## config.mk

```make
export PLATFORM = ihp-sg13g2
export DESIGN_NAME = cap_sense_scanner
export DESIGN_NICKNAME = d
export VERILOG_FILES = /design/src/rtl/cap_sense_pkg.sv /design/src/rtl/cap_sense_debounce.sv /design/src/rtl/cap_sense_scanner.sv
export SDC_FILE = /design/constraint.sdc
export NUM_CORES = 1
export LEC_CHECK = 0
export CORE_ASPECT_RATIO = 2
export CORE_MARGIN = 22
export CORE_UTILIZATION = 63
export CTS_CLUSTER_SIZE = 4
export DETAILED_ROUTE_END_ITERATION = 10
export DONT_BUFFER_PORTS = 1
export PLACE_DENSITY = 0.91
export SLEW_MARGIN = 25
export SYNTH_ARGS = -nofsm -noshare
export SYNTH_HDL_FRONTEND = slang
export SYNTH_SLANG_ARGS = --single-unit
```

## constraint.sdc

```tcl
create_clock -name clock -period 1.9 [get_ports clock]
set_input_delay 0.19 -clock clock [delete_from_list [all_inputs] [get_ports clock]]
set_output_delay 0.19 -clock clock [all_outputs]
set_load 0.005 [all_outputs]
```

## src/rtl/cap_sense_pkg.sv

```systemverilog
// Shared definitions for the capacitive-sense scanner: FSM encoding and default
// parameter values used by the scanner top and its per-pad debounce cells.
package cap_sense_pkg;

   typedef enum logic [1:0] {
      ST_IDLE,
      ST_DISCHARGE,
      ST_CHARGE,
      ST_EVALUATE
   } scan_state_t;

   localparam int DEF_N_SENSORS        = 9;
   localparam int DEF_CNT_W            = 12;
   localparam int DEF_DISCHARGE_CYCLES = 64;
   // Must stay at or below 2**CNT_W-1 so the charge counter can reach it.
   localparam int DEF_TIMEOUT          = 4095;
   localparam int DEF_DEBOUNCE         = 3;

endpackage

```

## src/rtl/cap_sense_debounce.sv

```systemverilog
// Per-pad debounce cell: counts consecutive disagreeing scans, flips the
// debounced state after DEBOUNCE of them, and keeps a sticky touch-hit flag.
module cap_sense_debounce
   import cap_sense_pkg::*;
#(
   parameter int DEBOUNCE = DEF_DEBOUNCE
) (
   input  logic clock,
   input  logic reset,
   input  logic update,
   input  logic raw,
   input  logic clear_hit,
   output logic touched,
   output logic hit_latched
);

   localparam int DB_W = $clog2(DEBOUNCE + 1);

   logic [DB_W-1:0] disagree_cnt;
   logic            differs;
   logic            flip;
   logic            rise;

   assign differs = update && (raw != touched);
   assign flip    = differs && (disagree_cnt == DB_W'(DEBOUNCE - 1));
   assign rise    = flip && !touched;

   always_ff @(posedge clock or negedge reset) begin
      if (!reset) begin
         disagree_cnt <= '0;
         touched      <= 1'b0;
         hit_latched  <= 1'b0;
      end else begin
         if (update) begin
            if (!differs) begin
               disagree_cnt <= '0;
            end else if (flip) begin
               disagree_cnt <= '0;
               touched      <= ~touched;
            end else begin
               disagree_cnt <= disagree_cnt + 1'b1;
            end
         end
         // A new touch outranks a simultaneous clear request.
         if (rise) begin
            hit_latched <= 1'b1;
         end else if (clear_hit) begin
            hit_latched <= 1'b0;
         end
      end
   end

endmodule

```

## src/rtl/cap_sense_scanner.sv

```systemverilog
// Capacitive pad scanner: discharges all pads, times how long each takes to
// charge through the shared drive line, then debounces a thresholded result.
module cap_sense_scanner
   import cap_sense_pkg::*;
#(
   parameter int N_SENSORS        = DEF_N_SENSORS,
   parameter int CNT_W            = DEF_CNT_W,
   parameter int DISCHARGE_CYCLES = DEF_DISCHARGE_CYCLES,
   parameter int TIMEOUT          = DEF_TIMEOUT,
   parameter int DEBOUNCE         = DEF_DEBOUNCE
) (
   input  logic                 clock,
   input  logic                 reset,
   input  logic                 enable,
   input  logic [CNT_W-1:0]     threshold,
   input  logic [N_SENSORS-1:0] capacitive_sensors_in,
   input  logic [N_SENSORS-1:0] clear_hits,
   output logic                 capacitive_sensors_out,
   output logic [N_SENSORS-1:0] touched,
   output logic [N_SENSORS-1:0] hit_latched,
   output logic                 scan_done,
   output logic                 busy
);

   localparam int DIS_W = $clog2(DISCHARGE_CYCLES + 1);

   scan_state_t          state;
   scan_state_t          state_next;
   logic [N_SENSORS-1:0] sync_q1;
   logic [N_SENSORS-1:0] sync_q2;
   logic [DIS_W-1:0]     dis_cnt;
   logic [CNT_W-1:0]     charge_cnt;
   logic [N_SENSORS-1:0] resolved;
   logic [CNT_W-1:0]     pad_count [N_SENSORS];
   logic                 dis_last;
   logic                 charge_timeout;
   logic                 all_resolved;
   logic                 evaluate;

   // NOTE: sequential state uses non-blocking assignments so every flop
   // samples pre-edge values; blocking here would collapse the two stages.
   always_ff @(posedge clock or negedge reset) begin
      if (!reset) begin
         sync_q1 <= '0;
         sync_q2 <= '0;
      end else begin
         sync_q1 <= capacitive_sensors_in;
         sync_q2 <= sync_q1;
      end
   end

   assign dis_last       = dis_cnt == DIS_W'(DISCHARGE_CYCLES - 1);
   assign charge_timeout = charge_cnt == CNT_W'(TIMEOUT);
   // Pads crossing this cycle count as resolved so CHARGE ends on that cycle.
   assign all_resolved   = &(resolved | sync_q2);
   assign evaluate       = state == ST_EVALUATE;

   always_ff @(posedge clock or negedge reset) begin
      if (!reset) begin
         state <= ST_IDLE;
      end else begin
         state <= state_next;
      end
   end

   always_comb begin
      // NOTE: default assignment first so no path through the case leaves
      // state_next unassigned, which would otherwise infer a latch.
      state_next = state;
      case (state)
         ST_IDLE:      if (enable) state_next = ST_DISCHARGE;
         ST_DISCHARGE: if (dis_last) state_next = ST_CHARGE;
         ST_CHARGE:    if (all_resolved || charge_timeout) state_next = ST_EVALUATE;
         ST_EVALUATE:  state_next = enable ? ST_DISCHARGE : ST_IDLE;
         default:      state_next = ST_IDLE;
      endcase
   end

   always_comb begin
      capacitive_sensors_out = 1'b0;
      scan_done              = 1'b0;
      busy                   = 1'b1;
      case (state)
         ST_IDLE:     busy = 1'b0;
         ST_CHARGE:   capacitive_sensors_out = 1'b1;
         ST_EVALUATE: scan_done = 1'b1;
         default:     ;
      endcase
   end

   always_ff @(posedge clock or negedge reset) begin
      if (!reset) begin
         dis_cnt    <= '0;
         charge_cnt <= '0;
         resolved   <= '0;
         // NOTE: the count array is a handful of flops, not RAM, and a reset
         // mid-scan must drop partial counts, so it is reset explicitly.
         for (int i = 0; i < N_SENSORS; i++) begin
            pad_count[i] <= '0;
         end
      end else begin
         case (state)
            ST_DISCHARGE: begin
               dis_cnt    <= dis_last ? '0 : dis_cnt + 1'b1;
               charge_cnt <= '0;
               resolved   <= '0;
            end
            ST_CHARGE: begin
               charge_cnt <= charge_cnt + 1'b1;
               for (int i = 0; i < N_SENSORS; i++) begin
                  if (!resolved[i]) begin
                     if (sync_q2[i]) begin
                        pad_count[i] <= charge_cnt;
                        resolved[i]  <= 1'b1;
                     end else if (charge_timeout) begin
                        pad_count[i] <= CNT_W'(TIMEOUT);
                     end
                  end
               end
            end
            default: dis_cnt <= '0;
         endcase
      end
   end

   for (genvar g = 0; g < N_SENSORS; g++) begin : g_pad
      cap_sense_debounce #(
         .DEBOUNCE (DEBOUNCE)
      ) u_debounce (
         .clock       (clock),
         .reset       (reset),
         .update      (evaluate),
         .raw         (pad_count[g] > threshold),
         .clear_hit   (clear_hits[g]),
         .touched     (touched[g]),
         .hit_latched (hit_latched[g])
      );
   end

endmodule

```

# Word level (Yosys, flattened, before mapping)
# Cells that the tools add are included.
[totals]
regBits = 192
latchBits = 0
ram_bits = 0
mem_bits_ro = 0
input_bits = 33
output_inout_bits = 21
elab_cells = 260
n_memories = 0
[op_classes]
n_addsub = 11
multipliers = 0
div_mod_pow = 0
order_cmp = 9
n_eq_ne = 26
n_shift = 0
muxes = 76
bitwise_logic = 19
n_reduce_logical = 77
[op_table]
columns = ["cell", "count"]
rows = [
  ["$mux W12", 10],
  ["$gt A12 B12 Y1", 9],
  ["$reduce_and A3 Y1", 19],
  ["$mux W2", 21],
  ["$mux W1", 40],
  ["$reduce_bool A2 Y1", 19],
  ["$logic_and A1 B1 Y1", 27],
  ["$pmux W12 S2", 1],
  ["$eq A2 B2 Y1 const B", 11],
  ["$add A2 B1 Y2 const B", 9],
  ["$not A1 Y1", 18],
  ["$pmux W9 S2", 1],
  ["$pmux W7 S2", 1],
  ["$add A12 B1 Y12 const B", 1],
  ["$eq A12 B12 Y1 const B", 1],
  ["$logic_not A1 Y1", 9],
  ["$ne A1 B1 Y1", 9],
  ["$or A9 B9 Y9", 1],
  ["$reduce_and A9 Y1", 1],
  ["$pmux W2 S4", 1],
  ["$add A7 B1 Y7 const B", 1],
  ["$eq A7 B6 Y1 const B", 1],
  ["$mux W7", 1],
  ["$ne A2 B2 Y1 const B", 3],
  ["other kinds (3)", 3],
]

# Depth between registers and ports, before layout
# Gate-level depths: netlist (run 1).
[depth]
depth_word = 6
depth_mapped = 12
ltp_nobuf = 7

# By module
# A second synthesis (run 1) with hierarchy kept.
[hier_totals]
cells_unflattened = 1155
area_unflattened_um2 = 18387.7
[by_module_without_submodules]
columns = ["mod", "n_inst", "cells_each", "area_per_inst_um2", "seq_area_each_um2"]
rows = [
  ["cap_sense_scanner", 1, 1002, 15432.0, 7642.3],
  ["cap_sense_debounce", 9, 17, 328.4, 196.0],
]

# Worst setup path after synthesis (run 1)
# Ideal clock, no wire load.
[synth_path]
path_type = "register -> register"
startpoint = "register charge_cnt[0]"
endpoint = "register pad_count[106] in the netlist's numbering"
setup_time_ps = 119
t_arrival_ps = 1309
required_time_ps = 1781
setup_slack_ps = 472
stages_incl_launch_ff = 12
n_path_buf = 5
synth_period_minus_slack_ps = 1428
cell_sequence = "dfrbpq_1 buf_8 and4_1 buf_2 and2_2 nand3_1 nor3_2 buf_8 o21ai_1 buf_4 buf_4 a21o_1"
[synth_via]
elab_chain_len = 3
[synth_lines]
columns = ["item", "line_no", "source"]
rows = [
  ["start, declared", "cap_sense_scanner.sv:32", "logic [CNT_W-1:0] charge_cnt;"],
  ["start signal, assigned", "cap_sense_scanner.sv:109", "charge_cnt <= charge_cnt + 1'b1;"],
  ["$eq A12 B12 Y1", "cap_sense_scanner.sv:53", "assign charge_timeout = charge_cnt == CNT_W'(TIMEOUT);"],
  ["$reduce_bool A2 Y1 (no line)", "-", ""],
  ["$reduce_and A3 Y1 (no line)", "-", ""],
  ["end signal, assigned by index", "cap_sense_scanner.sv:113", "pad_count[i] <= charge_cnt;"],
  ["end signal, assigned by index", "cap_sense_scanner.sv:116", "pad_count[i] <= CNT_W'(TIMEOUT);"],
  ["end, declared", "cap_sense_scanner.sv:34", "logic [CNT_W-1:0] pad_count [N_SENSORS];"],
]
# No other way between the ends.
# A chain may end at the register's enable or synchronous reset.

# Final worst setup path (run 1)
[layout_path]
startpoint = "register charge_cnt[1]"
endpoint = "register pad_count[67] in the netlist's numbering"
# Same word-level chain as after synthesis.

==> impl_metrics.json, run 1 <==
{
  "muxShareOfSynthArea_pct": 1.038,
  "synth_area_sq_mm": 0.02097,
  "metal4_length_microns": 5432,
  "grtUsageTotal_pct": 10.39,
  "fin_skew_ns": 0.009102,
  "cts.sinks": 192,
  "cp_max_fo": 8,
  "finalSetupViolCount": 0,
  "initial_core_util_pct": 63.42,
  "end_kind": "register",
  "worstSetupPathType": "register to register",
  "clockBufferDepth": 3,
  "post-place-ws_ns": 0.1359,
  "stdcell_area_sq_mm": 0.02228,
  "routed_wl_microns": 41150,
  "pin_count": 54,
  "areaGrowthSynthToFinish_pct": 6.230,
  "wl_per_cell_microns": 28.57,
  "ctsRootBufferMaster": "buf_8",
  "layout-drive-gt1-share_pct": 6.736,
  "synth_compound_area_share_pct": 15.08,
  "status": "finished with violations",
  "vias_per_cell": 7.210,
  "diodes": 0,
  "syn_nets": 1419,
  "drc_errors": 0,
  "hpwl_microns": 29070,
  "ys_types": 34,
  "rsz0062_at_grt": "yes",
  "finalCriticalPeriod_ns": 1.863,
  "hold_viol": 46,
  "crit_start": "charge_cnt[1]",
  "synth.avg_cell_area_sq_um": 15.13,
  "leakage_nw": 822.6,
  "antenna_found_initial": 0,
  "violations": "negative hold slack, max-fanout violations",
  "overflow": 0,
  "drt_iter0_markers": 788,
  "tightest_slew_ns": 0.3558,
  "grt_pass1_wl_microns": 62780,
  "ir_drop_mv": 6.934,
  "utilization_pct": 67.37,
  "die_h_microns": 302.0,
  "layout_setup_ws_ns": 0.03724,
  "rr_startpoint": "charge_cnt[1]",
  "slew_headroom_pct": 85.81,
  "die_area_sq_mm": 0.05225,
  "cts.clk_slew.worst_paths_ns": 0.03,
  "first_pass_iters": 5,
  "rows": 68,
  "fanout_violations": 1,
  "htreeDepth": 5,
  "cts_buffers": 49,
  "fin_nets": 1475,
  "worst_ep_required_time_ns": 2.15,
  "dpl-instance-area_sq_mm": 0.02030,
  "metal2_length_microns": 21750,
  "die_w_microns": 173.0,
  "cts_tree": "built",
  "wl_metal3_microns": 13950,
  "whs_ns": -0.04316,
  "synth_xor_area_share_pct": 4.015,
  "ys_ff_latch": 192,
  "gp_congestion": 0.5162,
  "clkLatencyLatePin_ns": 0.38,
  "yosysWarnings": 1,
  "synth-main-ff-cell": "dfrbpq_1",
  "synth-simple-area-share_pct": 25.23,
  "routed-via-count": 10380,
  "taps": 0,
  "min_period_over_period_pct": 98.04,
  "cap_violations": 0,
  "layout_common_cells": "dfrbpq_1 (192), a21oi_1 (159), inv_1 (132)",
  "dp.cells": 1352,
  "core_sq_mm": 0.03307,
  "power.density_mw_per_mm2": 421.6,
  "cp-start-kind": "register",
  "fmax_ghz": 0.5368,
  "total_power_mw": 9.392,
  "final_common_cell": "dfrbpq_1",
  "synth_seq_area_share_pct": 44.86,
  "instances_no_fill": 1440,
  "min-delay-path-class": "input pin to asynchronous set/reset pin",
  "drv_slew": 0,
  "ant_nets": 0,
  "grt_pass1_vias": 9244,
  "cp.arrival_ns": 2.11,
  "grt_max_degree": 193,
  "synth_comb_area_leader": "simple AND/OR/NAND/NOR gates",
  "setup-tns-final_ns": 0,
  "port-buffer-count": 0,
  "synthCells": 1386
}
critical path, stage by stage, from the launching register on:
cell	delay, ns
dfrbpq_1	0.25
and4_1	0.23
and2_2	0.14
nand3_1	0.16
nor3_2	0.13
buf_1	0.19
o21ai_1	0.19
buf_1	0.12
buf_1	0.14
nor3_2	0.11
a21oi_1	0.06
flip-flops by register name (all words and copies together) (netlist names):
| signal | count |
|---|---|
| dis_cnt | 7 |
| sync_q1 | 9 |
| pad_count | 108 |
| g_pad.u_debounce.disagree_cnt | 18 |
| resolved | 9 |
| charge_cnt | 12 |
| g_pad.u_debounce.hit_latched | 9 |
| g_pad.u_debounce.touched | 9 |
| state | 2 |
| sync_q2 | 9 |
power by group:
part	switching (mW)	total, mW	internal, mW
clock	1.26	3.76	2.50
sequential	0.0157	5.44	5.43
combinational	0.0940	0.186	0.0920
cell type report:
| type | count | area [sq um] |
|---|---|---|
| Sequential cell | 192 | 9406 |
| Inverter | 132 | 718.5 |
| Timing Repair Buffer | 130 | 1134 |
| Clock buffer | 49 | 1504 |
| Fill cell | 1500 | 10790 |
| Multi-Input combinational cell | 937 | 9513 |
per-layer routing:
layer	part of all wire, %	GRT usage [%]	vias to the layer above
Metal1	-	-	4968
Metal2	53	30.95	4756
Metal3	34	12.01	657
Metal4	13	1.403	2
Metal5	0.044	0	-
cells in the mapped netlist (17+ instances only):
| library cell | instances | share of area (%) |
|---|---|---|
| nor2_1 | 60 | 2.1 |
| nand3_1 | 36 | 1.6 |
| a21oi_1 | 159 | 6.9 |
| dfrbpq_1 | 192 | 45 |
| nand2_1 | 83 | 2.9 |
| buf_1 | 70 | 2.4 |
| a21o_1 | 32 | 1.9 |
| buf_4 | 29 | 2.0 |
| nor3_1 | 75 | 3.2 |
| nor3_2 | 36 | 2.8 |
| a22oi_1 | 18 | 0.93 |
| xnor2_1 | 34 | 2.4 |
| xor2_1 | 24 | 1.7 |
| a221oi_1 | 17 | 1.2 |
| o21ai_1 | 96 | 4.2 |
| nor4_1 | 27 | 1.4 |
| nand2b_1 | 53 | 2.3 |
| inv_1 | 132 | 3.4 |
| nand4_1 | 32 | 1.7 |
| nor2b_1 | 76 | 3.3 |
logic make-up after synthesis:
logic type / Yosys count
and+or+nand+nor: 545
AOI/OAI and AO/OA: 322
buffers and inverters: 257
DFF: 192
xor gates and xnor gates: 58
muxes: 12
what timing repair did:
| item | 4_1_cts | 5_1_grt |
|---|---|---|
| setup buffers | 0 | 20 |
| endpoints found under the setup margin | 0 | 21 |
| hold buffers | 18 | 1 |
| resized for setup | 0 | 2 |
| hold endpoints to repair | 18 | 1 |
worst paths after layout:
path,cells past startpoint,end,slack [ns]
max,10,pad_count[67],0.04
min in group clock,3,state[0],0.04
min,0,sync_q1[6],-0.04
max reg2reg,10,pad_count[67],0.04
max in group asynchronous,0,g_pad[3].u_debounce.disagree_cnt[1],1.77
min reg2reg,0,sync_q2[5],0.19
Note: power is estimated with default switching activity, not from simulation.
==> inputs of run 2 (changes only) <==
REMOVE_ABC_BUFFERS = 1   (was not set)
SKIP_CTS_REPAIR_TIMING = 1   (was not set)
==> run 2 against run 1 <==
Net effect:
- routed wire length down 2.5%
- combinational power about the same
- highest routed layer unchanged
- register-to-register slack improved by 0.09 ns
- via count fell by 1.2%
- largest cell class unchanged
- non-clock buffer count fell by 19
- clock skew is 0.0025 ns lower
- first-iteration DRC count increased by 4.2%
- critical path type unchanged
- the run still ends with negative hold slack, max-fanout violations unresolved
==> impl_metrics.json, run 2 (same netlist as run 1, synthesis figures left out) <==
{
  "crit_family": "simple AND/OR/NAND/NOR gates",
  "cp_max_fo": 8,
  "diodes": 0,
  "leakage_nw": 830.3,
  "areaGrowthSynthToFinish_pct": 5.702,
  "end_kind": "register",
  "core_sq_mm": 0.03307,
  "layout_setup_ws_ns": 0.1287,
  "cap_violations": 0,
  "vias_per_cell": 7.220,
  "drv_slew": 0,
  "grtUsageTotal_pct": 10.30,
  "fin_skew_ns": 0.006612,
  "cp.arrival_ns": 2.01,
  "layout_common_cells": "dfrbpq_1 (192), a21oi_1 (159), inv_1 (132)",
  "drc_errors": 0,
  "reg_top3": "pad_count: 108 flops, g_pad.u_debounce.disagree_cnt: 18 flops, charge_cnt: 12 flops",
  "die_w_microns": 173.0,
  "hpwl_microns": 28820,
  "clockBufferDepth": 3,
  "cts.sinks": 192,
  "post-place-ws_ns": 0.1286,
  "drt_iter0_markers": 821,
  "first_pass_iters": 5,
  "ir_drop_mv": 6.022,
  "routed_wl_microns": 40130,
  "crit_top_cell": "buf_1",
  "largest_register_ffs": 108,
  "hold_viol": 39,
  "finalCriticalPeriod_ns": 1.771,
  "min_period_over_period_pct": 93.23,
  "fmax_ghz": 0.5645,
  "overflow": 0,
  "grt_pass1_wl_microns": 62350,
  "whs_ns": -0.04811,
  "finalSetupViolCount": 0,
  "gp_congestion": 0.5024,
  "top_register": "pad_count",
  "fillers": 1498,
  "fin_nets": 1456,
  "worstSetupPathType": "register to register",
  "worst_ep_required_time_ns": 2.14,
  "antenna_found_initial": 0,
  "utilization_pct": 67.03,
  "ant_nets": 0,
  "slowest_delay_ns": 0.23,
  "fanout_violations": 1,
  "clkLatencyLatePin_ns": 0.37,
  "status": "finished with violations",
  "power.density_mw_per_mm2": 422.4,
  "switching_share_pct": 14.37,
  "final_common_cell": "dfrbpq_1",
  "tightest_slew_ns": 0.3959,
  "initial_core_util_pct": 63.42,
  "min-delay-path-class": "input pin to asynchronous set/reset pin",
  "grt_pass1_vias": 9165,
  "rsz0062_at_grt": "no",
  "wl_per_cell_microns": 28.24,
  "switching_power_mw": 1.345,
  "htreeDepth": 5,
  "combPwrFrac_pct": 2.0,
  "power_frac_seq_pct": 58.1,
  "cts_buffers": 49,
  "layout-drive-gt1-share_pct": 7.248,
  "port-buffer-count": 0,
  "cts.clk_slew.worst_paths_ns": 0.03,
  "p_int_mw": 8.016,
  "total_power_mw": 9.362,
  "worst-path-buf-inv": 3,
  "cp-start-kind": "register",
  "die_area_sq_mm": 0.05225,
  "die_h_microns": 302.0,
  "clock_power_share_pct": 39.9,
  "ctsRootBufferMaster": "buf_8",
  "rows": 68,
  "crit_path_top_delay_cell": "dfrbpq_1",
  "grt_max_degree": 193,
  "cts_tree": "built",
  "violations": "negative hold slack, max-fanout violations",
  "routed-via-count": 10260,
  "slew_headroom_pct": 84.21,
  "taps": 0,
  "pin_count": 54,
  "path_cells": "and4_1 > and2_2 > nand3_1 > nor3_2 > buf_2 > o21ai_1 > buf_1 > buf_1 > a21oi_1"
}
## run 2: cell types whose count changed in the layout (fill, tap and decap cells not counted), sizes merged
cell	previous run	this run
buf	160	141
## run 2: worst paths after layout
kind / from / endpoint / slack (ns) / cells past startpoint
worst max-delay path: charge_cnt[1] / pad_count[13] / 0.13 / 9
worst min-delay path: reset / sync_q1[6] / -0.05 / 0
worst max register to register: charge_cnt[1] / pad_count[13] / 0.13 / 9
worst min register to register: sync_q1[2] / sync_q2[2] / 0.19 / 0
max in group asynchronous: reset / sync_q1[2] / 1.79 / 0
min in group clock: enable / state[0] / 0.06 / 3
## run 2: area by class of cell
| type | count | area (sq um) | area share (%) |
|---|---|---|---|
| multi-input cells | 937 | 9520 | 42.95 |
| clock buffers | 49 | 1504 | 6.786 |
| repair buffers | 111 | 1016 | 4.584 |
| flip-flops and latches | 192 | 9406 | 42.44 |
| inverters | 132 | 718.5 | 3.242 |
## run 2: routing by layer
metal	up-vias	track usage (%)	routed length, microns
Metal1	4927	-	-
Metal2	4706	30.47	21470
Metal3	624	11.85	13770
Metal4	3	1.641	4885
Metal5	-	0	5
## run 2: metrics by stage
step	cells	instance area (sq um)	hold WS (ns)	TNS, ns
after floorplan	1261	19640	0.1836	-1.923
after global placement	1342	20250	0.1852	0
after detailed placement	1342	20250	0.1842	0
after CTS	1391	21750	-0.1844	0
after global routing	1421	22160	0.05222	0
final	1421	22160	-0.04811	0
## run 2: power groups by stage
stage,sequential [mW],combinational [mW],clock [mW]
after floorplan,5.49,0.122,0
final,5.44,0.186,3.73
after CTS,5.44,0.158,3.76
after global placement,5.49,0.149,0
after global routing,5.44,0.199,3.92
after detailed placement,5.49,0.155,0
==> inputs of run 3 (changes only) <==
==> constraint.sdc (replaced) <==
create_clock -name clock -period 1.9 [get_ports clock]
set_input_delay 0.19 -clock clock [delete_from_list [all_inputs] [get_ports clock]]
set_output_delay 0.19 -clock clock [all_outputs]
set_load 0.1 [all_outputs]
==> run 3 against run 2 <==
Net effect:
- the flow still finishes with violations (negative hold slack, max-fanout violations)
- final cell count is 0.77% higher
- clock-buffer cell count unchanged
- power increased by 0.42%
- first-iteration DRC count is 18% higher
- global-route usage decreased by 0.15 points
- clock skew increased by 0.0055 ns
- sequential power barely moved
==> impl_metrics.json, run 3 (same netlist as run 1, synthesis figures left out) <==
{
  "status": "finished with violations",
  "violations": "negative hold slack, max-fanout violations",
  "busiest_layer": "Metal2",
  "rows": 68,
  "worst_ep_required_time_ns": 2.15,
  "wl_per_cell_microns": 28.27,
  "min-delay-path-class": "input pin to asynchronous set/reset pin",
  "cts_tree": "built",
  "cap_violations": 0,
  "r2r_slack_ns": 0.06,
  "min_period_over_period_pct": 96.68,
  "cts.sinks": 192,
  "top_register": "pad_count",
  "ant_nets": 0,
  "cts_buffers": 49,
  "fin_skew_ns": 0.01209,
  "diodes": 0,
  "hold_viol": 28,
  "tightest_slew_ns": 0.4883,
  "dpl-instance-area_sq_mm": 0.02030,
  "r2r_cells": 9,
  "metal2_usage_pct": 30.36,
  "leakage_nw": 826.2,
  "fmax_ghz": 0.5444,
  "grt_max_degree": 193,
  "grt_pass1_wl_microns": 61540,
  "rr_startpoint": "charge_cnt[1]",
  "clock_power_share_pct": 40.1,
  "switching_power_mw": 1.383,
  "routed-via-count": 10210,
  "drt_iter0_markers": 972,
  "whs_ns": -0.05228,
  "cp.arrival_ns": 2.08,
  "end_kind": "register",
  "finalCriticalPeriod_ns": 1.837,
  "worstSetupPathType": "register to register",
  "finalSetupViolCount": 0,
  "clockBufferDepth": 3,
  "ctsRootBufferMaster": "buf_8",
  "port-buffer-count": 0,
  "fin_nets": 1467,
  "layout_common_cells": "dfrbpq_1 (192), a21oi_1 (159), inv_1 (132)",
  "antenna_found_initial": 0,
  "htreeDepth": 5,
  "dp.cells": 1348,
  "areaGrowthSynthToFinish_pct": 6.022,
  "fanout_violations": 1,
  "die_w_microns": 173.0,
  "critical_path.endpoint": "pad_count[31]",
  "grtUsageTotal_pct": 10.15,
  "cp_max_fo": 8,
  "layout-drive-gt1-share_pct": 7.123,
  "overflow": 0,
  "drc_errors": 0,
  "core_sq_mm": 0.03307,
  "hpwl_microns": 28430,
  "first_pass_iters": 5,
  "taps": 0,
  "gr-usage-metal4_pct": 1.288,
  "power_frac_seq_pct": 57.9,
  "instances_no_fill": 1432,
  "slew_headroom_pct": 80.53,
  "ir_drop_mv": 5.188,
  "routed_wl_microns": 40480,
  "largest_register_ffs": 108,
  "stdcell_area_sq_mm": 0.02223,
  "reg_top3": "pad_count: 108 flops, g_pad.u_debounce.disagree_cnt: 18 flops, charge_cnt: 12 flops",
  "die_area_sq_mm": 0.05225,
  "combPwrFrac_pct": 2.0,
  "p_int_mw": 8.018,
  "cp-start-kind": "register",
  "crit_start": "charge_cnt[1]",
  "initial_core_util_pct": 63.42,
  "vias_per_cell": 7.132,
  "switching_share_pct": 14.71,
  "cts.clk_slew.worst_paths_ns": 0.03,
  "clkLatencyLatePin_ns": 0.38,
  "power.density_mw_per_mm2": 422.9,
  "pin_count": 54,
  "final_common_cell": "dfrbpq_1",
  "grtUsagemetal3_pct": 11.69,
  "rr_endpoint": "pad_count[31]",
  "drv_slew": 0,
  "die_h_microns": 302.0,
  "total_power_mw": 9.401,
  "gp_congestion": 0.5015,
  "grt_pass1_vias": 9119
}
run 3: cell count changes in the layout (fill, tap and decap cells not counted):
cell and delta:
buf_1 +11, buf_2 +1, buf_4 -1, nor3_1 +1, nor3_2 -1
run 3: routing by layer:
| metal | vias to the layer above | share of wire [%] | wire length [microns] |
|---|---|---|---|
| Metal3 | 614 | 34 | 13790 |
| Metal2 | 4651 | 53 | 21570 |
| Metal1 | 4940 | - | - |
| Metal5 | - | 0.094 | 38 |
| Metal4 | 8 | 13 | 5078 |
run 3: worst min path at each step:
| stage | end | cells after the start | slack [ns] | startpoint |
|---|---|---|---|---|
| after floorplan | sync_q2[0] | 0 | 0.18 | sync_q1[0] |
| after global placement | sync_q2[4] | 0 | 0.18 | sync_q1[4] |
| after detailed placement | sync_q2[7] | 0 | 0.18 | sync_q1[7] |
| after CTS | sync_q1[6] | 0 | -0.18 | capacitive_sensors_in[6] |
| after global routing | state[0] | 3 | 0.03 | enable |
| final | sync_q1[6] | 0 | -0.05 | reset |
run 3: area by class of cell:
type                       count  area (sq um)
fill                        1504         10830
multi-input combinational    937          9513
sequential                   192          9406
clock buffer                  49          1504
timing repair buffer         122          1090
inverter                     132         718.5
run 3: power groups by stage:
stage / sequential, mW / clock [mW] / combinational, mW
5_1_grt: 5.44 / 3.95 / 0.203
4_1_cts: 5.44 / 3.77 / 0.163
3_3_place_gp: 5.49 / 0 / 0.155
3_5_place_dp: 5.49 / 0 / 0.161
2_1_floorplan: 5.49 / 0 / 0.122
6_report: 5.44 / 3.77 / 0.190
run 3: critical path, stage by stage, from the launching register on:
cell	delay, ns
dfrbpq_1	0.23
and4_1	0.23
and2_2	0.14
nand3_1	0.16
nor3_2	0.15
buf_2	0.17
o21ai_1	0.22
buf_1	0.21
nor3_1	0.14
a21oi_1	0.07
run 3: per-stage QoR:
step | hold slack, ns | setup WS (ns) | utilization (%) | TNS, ns
finish | -0.05228 | 0.06310 | 67.24 | 0
global route | 0.03475 | -0.04057 | 67.24 | -0.06377
CTS | -0.1806 | 0.03509 | 65.94 | 0
detailed placement | 0.1842 | 0.1411 | 61.39 | 0
global placement | 0.1848 | 0.2338 | 61.39 | 0
floorplan | 0.1836 | -0.6481 | - | -8.508
